`src/rtl/dcache_pkg.sv`:
```
// dcache_pkg: geometry, state encoding and line bundle for the data cache.
// Shared by the cache controller and its storage array.
package dcache_pkg;

    localparam int TAG_W      = 3;
    localparam int INDEX_W    = 3;
    localparam int OFFSET_W   = 2;
    localparam int BLOCK_W    = 32;
    localparam int NUM_BLOCKS = 8;

    localparam logic [1:0] S_IDLE      = 2'd0;
    localparam logic [1:0] S_WRITEBACK = 2'd1;
    localparam logic [1:0] S_FETCH     = 2'd2;
    localparam logic [1:0] S_UPDATE    = 2'd3;

    typedef struct packed {
        logic               valid;
        logic               dirty;
        logic [TAG_W-1:0]   tag;
        logic [BLOCK_W-1:0] data;
    } line_t;

    function automatic logic [7:0] pick_byte(
        input logic [BLOCK_W-1:0]  blk,
        input logic [OFFSET_W-1:0] off
    );
        return blk[{off, 3'b000} +: 8];
    endfunction

endpackage

```
`src/rtl/dcache_array.sv`:
```
// dcache_array: valid/dirty/tag/data storage for the direct-mapped cache.
// Byte-write port, block-install port and a combinational line read.
module dcache_array
    import dcache_pkg::*;
(
    input  logic                clk,
    input  logic                rst_n,
    input  logic [INDEX_W-1:0]  rd_index,
    output line_t               rd_line,
    input  logic                wr_en,
    input  logic [INDEX_W-1:0]  wr_index,
    input  logic [OFFSET_W-1:0] wr_offset,
    input  logic [7:0]          wr_byte,
    input  logic                fill_en,
    input  logic [INDEX_W-1:0]  fill_index,
    input  logic [TAG_W-1:0]    fill_tag,
    input  logic [BLOCK_W-1:0]  fill_data
);

    logic [NUM_BLOCKS-1:0] valid;
    logic [NUM_BLOCKS-1:0] dirty;
    logic [TAG_W-1:0]      tag  [NUM_BLOCKS];
    logic [BLOCK_W-1:0]    data [NUM_BLOCKS];

    always_ff @(posedge clk or negedge rst_n) begin
        if (!rst_n) begin
            valid <= '0;
            dirty <= '0;
        end else if (fill_en) begin
            valid[fill_index] <= 1'b1;
            dirty[fill_index] <= 1'b0;
        end else if (wr_en) begin
            dirty[wr_index] <= 1'b1;
        end
    end

    // Tag and data need no reset: valid gates every use of them.
    always_ff @(posedge clk) begin
        if (fill_en) begin
            tag[fill_index]  <= fill_tag;
            data[fill_index] <= fill_data;
        end else if (wr_en) begin
            data[wr_index][{wr_offset, 3'b000} +: 8] <= wr_byte;
        end
    end

    always_comb begin
        rd_line.valid = valid[rd_index];
        rd_line.dirty = dirty[rd_index];
        rd_line.tag   = tag[rd_index];
        rd_line.data  = data[rd_index];
    end

endmodule

```
`src/rtl/dcache.sv`:
```
// dcache: direct-mapped write-back write-allocate data cache controller.
// Hit logic, miss FSM and memory-side muxing around dcache_array.
module dcache
    import dcache_pkg::*;
(
    input  logic                CLK,
    input  logic                RESET,
    input  logic                READ,
    input  logic                WRITE,
    input  logic [7:0]          ADDRESS,
    input  logic [7:0]          WRITEDATA,
    output logic [7:0]          READDATA,
    output logic                BUSYWAIT,
    output logic                MEM_READ,
    output logic                MEM_WRITE,
    output logic [5:0]          MEM_ADDRESS,
    output logic [BLOCK_W-1:0]  MEM_WRITEDATA,
    input  logic [BLOCK_W-1:0]  MEM_READDATA,
    input  logic                MEM_BUSYWAIT
);

    logic [1:0]          state;
    logic [1:0]          next_state;
    logic [TAG_W-1:0]    req_tag;
    logic [INDEX_W-1:0]  req_index;
    logic [INDEX_W-1:0]  arr_index;
    logic                rd_seen;
    logic                wr_seen;
    logic                idle;
    logic                hit;
    logic                miss;
    line_t               line;

    assign idle      = (state == S_IDLE);
    assign arr_index = idle ? ADDRESS[4:2] : req_index;
    assign hit       = line.valid && (line.tag == ADDRESS[7:5]);
    assign miss      = (READ | WRITE) & ~hit;

    assign BUSYWAIT = RESET & (~idle | miss);
    assign READDATA = (READ && hit) ? pick_byte(line.data, ADDRESS[1:0]) : 8'h00;

    dcache_array u_array (
        .clk        (CLK),
        .rst_n      (RESET),
        .rd_index   (arr_index),
        .rd_line    (line),
        .wr_en      (idle & WRITE & hit),
        .wr_index   (ADDRESS[4:2]),
        .wr_offset  (ADDRESS[1:0]),
        .wr_byte    (WRITEDATA),
        .fill_en    (state == S_UPDATE),
        .fill_index (req_index),
        .fill_tag   (req_tag),
        .fill_data  (MEM_READDATA)
    );

    // Completion needs the strobe high a cycle earlier, so a late-rising
    // MEM_BUSYWAIT is never mistaken for a finished transaction.
    always_comb begin
        next_state = state;
        case (state)
            S_IDLE: begin
                if (miss)
                    next_state = (line.valid && line.dirty) ? S_WRITEBACK : S_FETCH;
            end
            S_WRITEBACK: begin
                if (!MEM_BUSYWAIT && wr_seen)
                    next_state = S_FETCH;
            end
            S_FETCH: begin
                if (!MEM_BUSYWAIT && rd_seen)
                    next_state = S_UPDATE;
            end
            default: next_state = S_IDLE;
        endcase
    end

    always_comb begin
        MEM_ADDRESS   = '0;
        MEM_WRITEDATA = '0;
        case (state)
            S_WRITEBACK: begin
                MEM_ADDRESS   = {line.tag, req_index};
                MEM_WRITEDATA = line.data;
            end
            S_FETCH: MEM_ADDRESS = {req_tag, req_index};
            default: ;
        endcase
    end

    always_ff @(posedge CLK or negedge RESET) begin
        if (!RESET) begin
            state     <= S_IDLE;
            MEM_READ  <= 1'b0;
            MEM_WRITE <= 1'b0;
            rd_seen   <= 1'b0;
            wr_seen   <= 1'b0;
            req_tag   <= '0;
            req_index <= '0;
        end else begin
            state     <= next_state;
            MEM_READ  <= (next_state == S_FETCH);
            MEM_WRITE <= (next_state == S_WRITEBACK);
            rd_seen   <= MEM_READ;
            wr_seen   <= MEM_WRITE;
            if (idle && miss) begin
                req_tag   <= ADDRESS[7:5];
                req_index <= ADDRESS[4:2];
            end
        end
    end

endmodule

```
`config.mk`:
```
export PLATFORM = asap7
export DESIGN_NAME = dcache
export DESIGN_NICKNAME = d
export VERILOG_FILES = /design/src/rtl/dcache_pkg.sv /design/src/rtl/dcache_array.sv /design/src/rtl/dcache.sv
export SDC_FILE = /design/constraint.sdc
export NUM_CORES = 1
export LEC_CHECK = 0
export BUFFER_PORTS_ARGS = -buffer_cell BUFx2_ASAP7_75t_R
export CAP_MARGIN = 10
export CORE_MARGIN = 1
export CORE_UTILIZATION = 55
export CORNER = TC
export CTS_BUF_LIST = BUFx4_ASAP7_75t_R
export DETAILED_ROUTE_END_ITERATION = 7
export GPL_TIMING_DRIVEN = 0
export PLACE_DENSITY = 0.86
export SYNTH_ARGS = -nofsm -noshare
export SYNTH_HDL_FRONTEND = slang
export SYNTH_SLANG_ARGS = --single-unit
```
`constraint.sdc`:
```
# times in ps, capacitances in fF
create_clock -name CLK -period 730 [get_ports CLK]
set_clock_uncertainty 15 [all_clocks]
set_input_delay 146 -clock CLK [delete_from_list [all_inputs] [get_ports CLK]]
set_output_delay 146 -clock CLK [all_outputs]
set_load 10 [all_outputs]
```
==> results.sh, run 1 <==
export IMPL_status="finished clean"
export IMPL_timing_hold_ws_ps=32.9
export IMPL_fin_area_um2=272
export IMPL_finalCritPeriodShare_pct=98.8
export IMPL_die_x_um=23.2
export IMPL_synth_distinct_cells=38
export IMPL_dr_wl_m3_mm=3.32
export IMPL_async_flop_share_pct=9.09
export IMPL_worstPathArrival_ps=561
export IMPL_end_kind="output port"
export IMPL_crit_slowest_cell="DFFASRHQNx1"
export IMPL_synth_comb_area_leader="compound AO/OA/AOI/OAI gates"
export IMPL_yosysTopAreaCell="DFFHQNx1"
export IMPL_first_pass_iters=4
export IMPL_n_fill_cell=2150
export IMPL_powerDensity_mw_per_mm2=12600
export IMPL_cts_root_buffer="BUFx4"
export IMPL_syn_area_per_cell_um2=0.130
export IMPL_detail_route_wl_per_cell_um=3.01
export IMPL_slew_headroom_pct=58.7
export IMPL_ir_drop_mv=4.24
export IMPL_slowest_delay_ps=76
export IMPL_ys_seq_elements=308
export IMPL_routed_wl_mm=6.88
export IMPL_setup_violations=0
export IMPL_grt_pass1_wl_mm=10.1
export IMPL_rows=78
export IMPL_synth_adder_area_share_pct=0
export IMPL_antenna_cells=0
export IMPL_max_freq_ghz=1.39
export IMPL_synth_top_area_share_pct=33.0
export IMPL_final_util_pct=61.1
export IMPL_hpwl_mm=5.20
export IMPL_synth_simple_area_share_pct=17.3
export IMPL_final_min_clock_period_ps=722
export IMPL_syn_inst=1901
export IMPL_htree_levels=2
export IMPL_hold_viol=0
export IMPL_totalPowerFinal_mw=3.44
export IMPL_layout_nets=2145
export IMPL_placed_area_um2=261
export IMPL_io_pins=102
export IMPL_fin_setup_tns_ps=0
export IMPL_gr_total_overflow=0
export IMPL_fp_dieH_um=23.2
export IMPL_io_buffers=99
export IMPL_area_delta_synth_final_pct=9.91
export IMPL_clockBufferDepth=3
export IMPL_gp_congestion=0.657
export IMPL_grt_max_degree=30
export IMPL_cts_sinks=308
export IMPL_syn_cell_area_um2=248
export IMPL_ant_nets=0
export IMPL_post_place_ws_ps=-61.1
export IMPL_synthXorXnorAreaFrac_pct=0
export IMPL_cp_start_kind="flop"
export IMPL_vias_per_cell=8.98
export IMPL_tightest_slew_ps=132
export IMPL_start_util_pct=55.6
export IMPL_initialDrtViolationCount=592
export IMPL_wl_m2_mm=2.05
export IMPL_reg2reg_slack_ps=140
export IMPL_synth_area_leaders="DFFHQNx1 33%, AOI21x1 11%, OA21x2 10%, AND3x1 8.4%, AO21x1 6.3%"
export IMPL_top_layer_used="M6"
export IMPL_hp_class="reg -> reg"
export IMPL_synth_compound_area_share_pct=37.5
export IMPL_cts_buffers=53
export IMPL_ys_top_cells_by_count="280 x DFFHQNx1, 246 x OA21x2, 239 x AND3x1, 237 x AOI21x1, 178 x AO21x1"
export IMPL_ys_warn_count=1
export IMPL_vias=20600
export IMPL_cp_required_ps=569
export IMPL_drc_errors=0
export IMPL_max_cap_violations=0
export IMPL_die_area_um2=539
export IMPL_slew_violations=0
export IMPL_wl_m4_mm=1.20
export IMPL_core_region_area_um2=446
export IMPL_final_cells=2289
export IMPL_drive_gt1_share_pct=35.7
export IMPL_worstPathCellList="BUFx12 > AO21x2 > BUFx6f > BUFx2 > BUFx2 > AND3x1 > AO21x1 > OA211x2 > OR3x1 > AO21x1 > AOI21x1 > BUFx6f"
export IMPL_clk_pin_slew_worst_paths_ps=18
export IMPL_grt_pass1_vias=17900
export IMPL_final_setup_worst_slack_ps=8.45
export IMPL_synth_most_common_cell="DFFHQNx1"
export IMPL_dp_cells=2183
export IMPL_ys_flop_type="DFFHQNx1"
export IMPL_clk_latency_ps=105
export IMPL_ys_seq_area_share_pct=37.3
export IMPL_critPathKind="reg -> out"
export IMPL_p_leak_nw=227
export IMPL_worstPathMaxFanout=10
export IMPL_cts_tree="done"
export IMPL_grt_usage_pct=15.0
==> state kept, by name, summed over array words and instances (netlist names) <==
signal / flops
req_tag: 3
u_array.data: 256
req_index: 3
MEM_READ: 1
state: 2
wr_seen: 1
u_array.valid: 8
rd_seen: 1
u_array.dirty: 8
u_array.tag: 24
MEM_WRITE: 1
==> layer usage <==
metal / track usage [%] / vias up
M2: 33.8 / 10900
M1: - / 7283
M4: 4.71 / 276
M6: 0 / 0
M3: 30.4 / 2055
M5: 4.33 / 18
M7: 0 / -
==> worst paths after layout <==
path | cells after the start | from | endpoint
max | 12 | state[1] | READDATA[3]
min in group asynchronous | 1 | RESET | u_array.valid[6]
min | 1 | MEM_WRITE | wr_seen
max reg2reg | 15 | state[1] | u_array.data[0][27]
min reg2reg | 1 | MEM_WRITE | wr_seen
max in group asynchronous | 1 | RESET | req_tag[1]
==> cell families after synthesis <==
logic type | count (synthesis)
AO/OA/AOI/OAI | 846
buffers and inverters | 288
other | 1
flip-flops | 308
AND/OR/NAND/NOR | 458
==> where the power goes <==
| part | internal, mW | total [mW] | switching, mW | leakage, nW |
|---|---|---|---|---|
| Combinational | 0.902 | 1.95 | 1.05 | 149 |
| Sequential | 0.949 | 1.10 | 0.150 | 68.1 |
| Clock | 0.197 | 0.388 | 0.191 | 10.4 |
==> cell usage in the layout, fill, tap and decap left out, types with 50 or more instances in the layout <==
cell,Yosys,final
OR3x1,67,67
OA21x2,246,246
DFFHQNx1,280,280
BUFx3,42,51
INVx1,112,112
NAND2x1,50,50
AO21x1,178,177
BUFx2,119,201
AND3x1,239,238
AOI21x1,237,237
AO221x1,72,72
BUFx4,0,79
OA211x2,70,70
==> area by class of cell <==
cell class              instances  area [µm²]  area share, %
plain buffers                 175        15.3           5.60
clock buffers                  79        8.06           2.96
repair buffers                110        8.88           3.26
clock inverters                17        1.04          0.380
tie cells                      28        1.22          0.450
well taps                     156        4.55           1.67
inverters                     112        4.90           1.80
flip-flops and latches        308        92.3           33.9
multi-input cells            1304         136           50.0
==> critical path, delay by kind of cell, from the launching register on <==
family	cells	cell delay, ps
buffers and inverters	5	173
and+or+nand+nor	2	62
DFF	1	76
AOI/OAI and AO/OA	5	133
==> what timing repair did <==
item                                    CTS  global route
hold buffers                              0             0
endpoints found under the setup margin   11             9
cloned                                    0             1
pin swaps                                 2             8
gates resized for setup                  34            16
setup buffers                             3             7
Note: power is estimated with default switching activity, not from simulation.
==> run 2: changes to the inputs <==
--- a/config.mk
+++ b/config.mk
@@ -8,12 +8,13 @@
 export BUFFER_PORTS_ARGS = -buffer_cell BUFx2_ASAP7_75t_R
 export CAP_MARGIN = 10
 export CORE_MARGIN = 1
-export CORE_UTILIZATION = 55
+export CORE_UTILIZATION = 60
 export CORNER = TC
 export CTS_BUF_LIST = BUFx4_ASAP7_75t_R
 export DETAILED_ROUTE_END_ITERATION = 7
 export GPL_TIMING_DRIVEN = 0
-export PLACE_DENSITY = 0.86
+export PLACE_DENSITY = 0.91
+export SETUP_SLACK_MARGIN = 20.0
 export SYNTH_ARGS = -nofsm -noshare
 export SYNTH_HDL_FRONTEND = slang
 export SYNTH_SLANG_ARGS = --single-unit
==> run 2 against run 1 <==
Against the previous run:
- the run now ends with negative setup slack unresolved
- cell count rose by 0.13%
- combinational power rose by 2%
- non-clock buffer count rose by 15
- sequential share of layout area fell by 0.16 points
- routed wire length fell by 0.45%
- sequential cell count did not move
- total power rose by 0.92%
- clock power fell by 2%
- critical endpoint is now READDATA[0]
- largest cell class unchanged
==> results.sh, run 2 (synthesis gave the netlist of run 1 again) <==
export IMPL_internal_power_mw=2.07
export IMPL_grt_pass1_wl_mm=10.1
export IMPL_finalCritPeriodShare_pct=100
export IMPL_max_freq_ghz=1.37
export IMPL_power_clock_fraction_pct=10.9
export IMPL_crit_top_cell="BUFx6f"
export IMPL_vias=20800
export IMPL_powerDensity_mw_per_mm2=12700
export IMPL_hold_buffers=0
export IMPL_status="complete, but fails checks"
export IMPL_cts_sinks=308
export IMPL_fp_dieH_um=22.3
export IMPL_cts_root_buffer="BUFx4"
export IMPL_crit_slowest_cell="DFFASRHQNx1"
export IMPL_ir_drop_mv=3.42
export IMPL_initialDrtViolationCount=549
export IMPL_slew_violations=0
export IMPL_detail_route_wl_per_cell_um=2.99
export IMPL_worstPathCellList="BUFx12 > AO21x2 > BUFx6f > BUFx3 > NAND2x1 > BUFx6f > BUFx2 > AO221x1 > OA211x2 > OR3x1 > AO21x1 > AOI21x1 > BUFx6f"
export IMPL_htree_levels=2
export IMPL_rows=74
export IMPL_final_min_clock_period_ps=732
export IMPL_regMostFlops="u_array.data"
export IMPL_final_common_cell="DFFHQNx1"
export IMPL_layout_common_cells="280 x DFFHQNx1, 246 x OA21x2, 237 x AOI21x1, 237 x AND3x1, 188 x BUFx2"
export IMPL_clk_pin_slew_worst_paths_ps=20
export IMPL_combPwrFrac_pct=57.4
export IMPL_hp_class="reg -> reg"
export IMPL_core_region_area_um2=405
export IMPL_p_switching_mw=1.40
export IMPL_layout_nets=2159
export IMPL_grt_max_degree=30
export IMPL_drive_gt1_share_pct=36.1
export IMPL_clk_latency_ps=105
export IMPL_cp_start_kind="flop"
export IMPL_die_area_um2=498
export IMPL_totalPowerFinal_mw=3.47
export IMPL_max_cap_violations=0
export IMPL_slew_headroom_pct=57.9
export IMPL_violations="negative setup slack"
export IMPL_grt_usage_pct=16.0
export IMPL_tightest_slew_ps=135
export IMPL_grt_pass1_vias=18400
export IMPL_path_buf_inv=6
export IMPL_cts_tree="done"
export IMPL_critPathKind="reg -> out"
export IMPL_final_cells=2292
export IMPL_routed_wl_mm=6.85
export IMPL_worstPathMaxFanout=10
export IMPL_slowest_delay_ps=77
export IMPL_clockBufferDepth=3
export IMPL_crit_family="buffers and inverters"
export IMPL_p_seq_share_pct=31.7
export IMPL_drc_errors=0
export IMPL_gp_congestion=0.673
export IMPL_area_delta_synth_final_pct=10.4
export IMPL_dp_cells=2175
export IMPL_hold_viol=0
export IMPL_io_pins=102
export IMPL_setup_violations=1
export IMPL_start_util_pct=61.2
export IMPL_io_buffers=99
export IMPL_cp_required_ps=569
export IMPL_die_x_um=22.3
export IMPL_worstPathArrival_ps=571
export IMPL_first_pass_iters=5
export IMPL_vias_per_cell=9.08
export IMPL_cts_buffers=52
export IMPL_post_place_ws_ps=-58.5
export IMPL_largest_reg_flops=256
export IMPL_hpwl_mm=5.15
export IMPL_antenna_cells=0
export IMPL_end_kind="output port"
export IMPL_final_setup_worst_slack_ps=-1.91
export IMPL_rsz0062_at_grt="yes"
export IMPL_switching_share_pct=40.4
export IMPL_ant_nets=0
export IMPL_p_leak_nw=231
export IMPL_gr_total_overflow=0
export IMPL_reg_top3="u_array.data x256, u_array.tag x24"
run 2: cell count changes in the layout (fill, tap and decap cells not counted), moves of 2 or more:
| cell | previous run | this run |
|---|---|---|
| BUFx3 | 51 | 74 |
| INVx3 | 3 | 1 |
| BUFx4f | 4 | 2 |
| BUFx2 | 201 | 188 |
| BUFx4 | 79 | 76 |
| BUFx6f | 26 | 32 |
run 2: final timing paths:
kind,slack [ps],to,cells past startpoint,from
worst max-delay path,-2,READDATA[0],13,state[1]
worst min-delay path,31,wr_seen,1,MEM_WRITE
worst max register to register,138,u_array.data[1][17],14,state[1]
worst min register to register,31,wr_seen,1,MEM_WRITE
max in group asynchronous,620,req_index[2],1,RESET
min in group asynchronous,46,req_tag[0],1,RESET
run 2: per-layer routing:
layer | global-route usage (%) | vias to the layer above | wire [µm]
M3 | 32.3 | 2212 | 3250
M1 | - | 7308 | -
M2 | 34.5 | 11000 | 1960
M5 | 5.45 | 16 | 358
M7 | 0 | - | 1
M4 | 6.16 | 316 | 1270
M6 | 0 | 2 | 13
run 2: power by group through the flow:
stage	Combinational (mW)	Sequential, mW	Clock, mW
3_5_place_dp	1.87	1.12	0
4_1_cts	1.94	1.10	0.375
3_3_place_gp	1.84	1.11	0
6_report	1.99	1.10	0.380
5_1_grt	2.04	1.11	0.393
2_1_floorplan	1.60	1.10	0
run 2: area by class of cell:
| type | instances | area, µm² |
|---|---|---|
| tap | 148 | 4.32 |
| buffer | 176 | 15.8 |
| sequential | 308 | 92.3 |
| inverter | 112 | 4.90 |
| multi-input combinational | 1304 | 136 |
| clock buffer | 76 | 7.76 |
| fill | 1899 | 131 |
| tie | 28 | 1.22 |
| timing repair buffer | 124 | 10.3 |
| clock inverter | 16 | 0.948 |
run 2: timing repair:
item,in CTS,in global routing
setup buffers,21,3
resized for setup,61,14
endpoints found under the setup margin,25,23
gates cloned,1,0
pin swaps,11,2
run 2: through the flow:
| step | hold slack (ps) | utilization, % | area (µm²) | TNS (ps) |
|---|---|---|---|---|
| floorplan | 35.7 | - | 249 | 0 |
| global placement | 34.0 | 64.3 | 260 | -419 |
| detailed placement | 35.1 | 64.3 | 260 | -453 |
| CTS | 31.6 | 67.5 | 273 | 0 |
| global route | 33.0 | 67.6 | 274 | -80.4 |
| finish | 31.1 | 67.6 | 274 | -1.91 |
run 2: worst register-to-register path, stage by stage, from the launching register on:
cell         delay (ps)
DFFASRHQNx1          79
BUFx12               41
AND3x4               26
OR4x1                43
OA33x2               50
AND3x1               21
OR4x2                51
BUFx3                23
BUFx3                23
OR3x1                43
AO221x1              36
BUFx3                33
BUFx3                44
OA21x2               33
AOI21x1              13
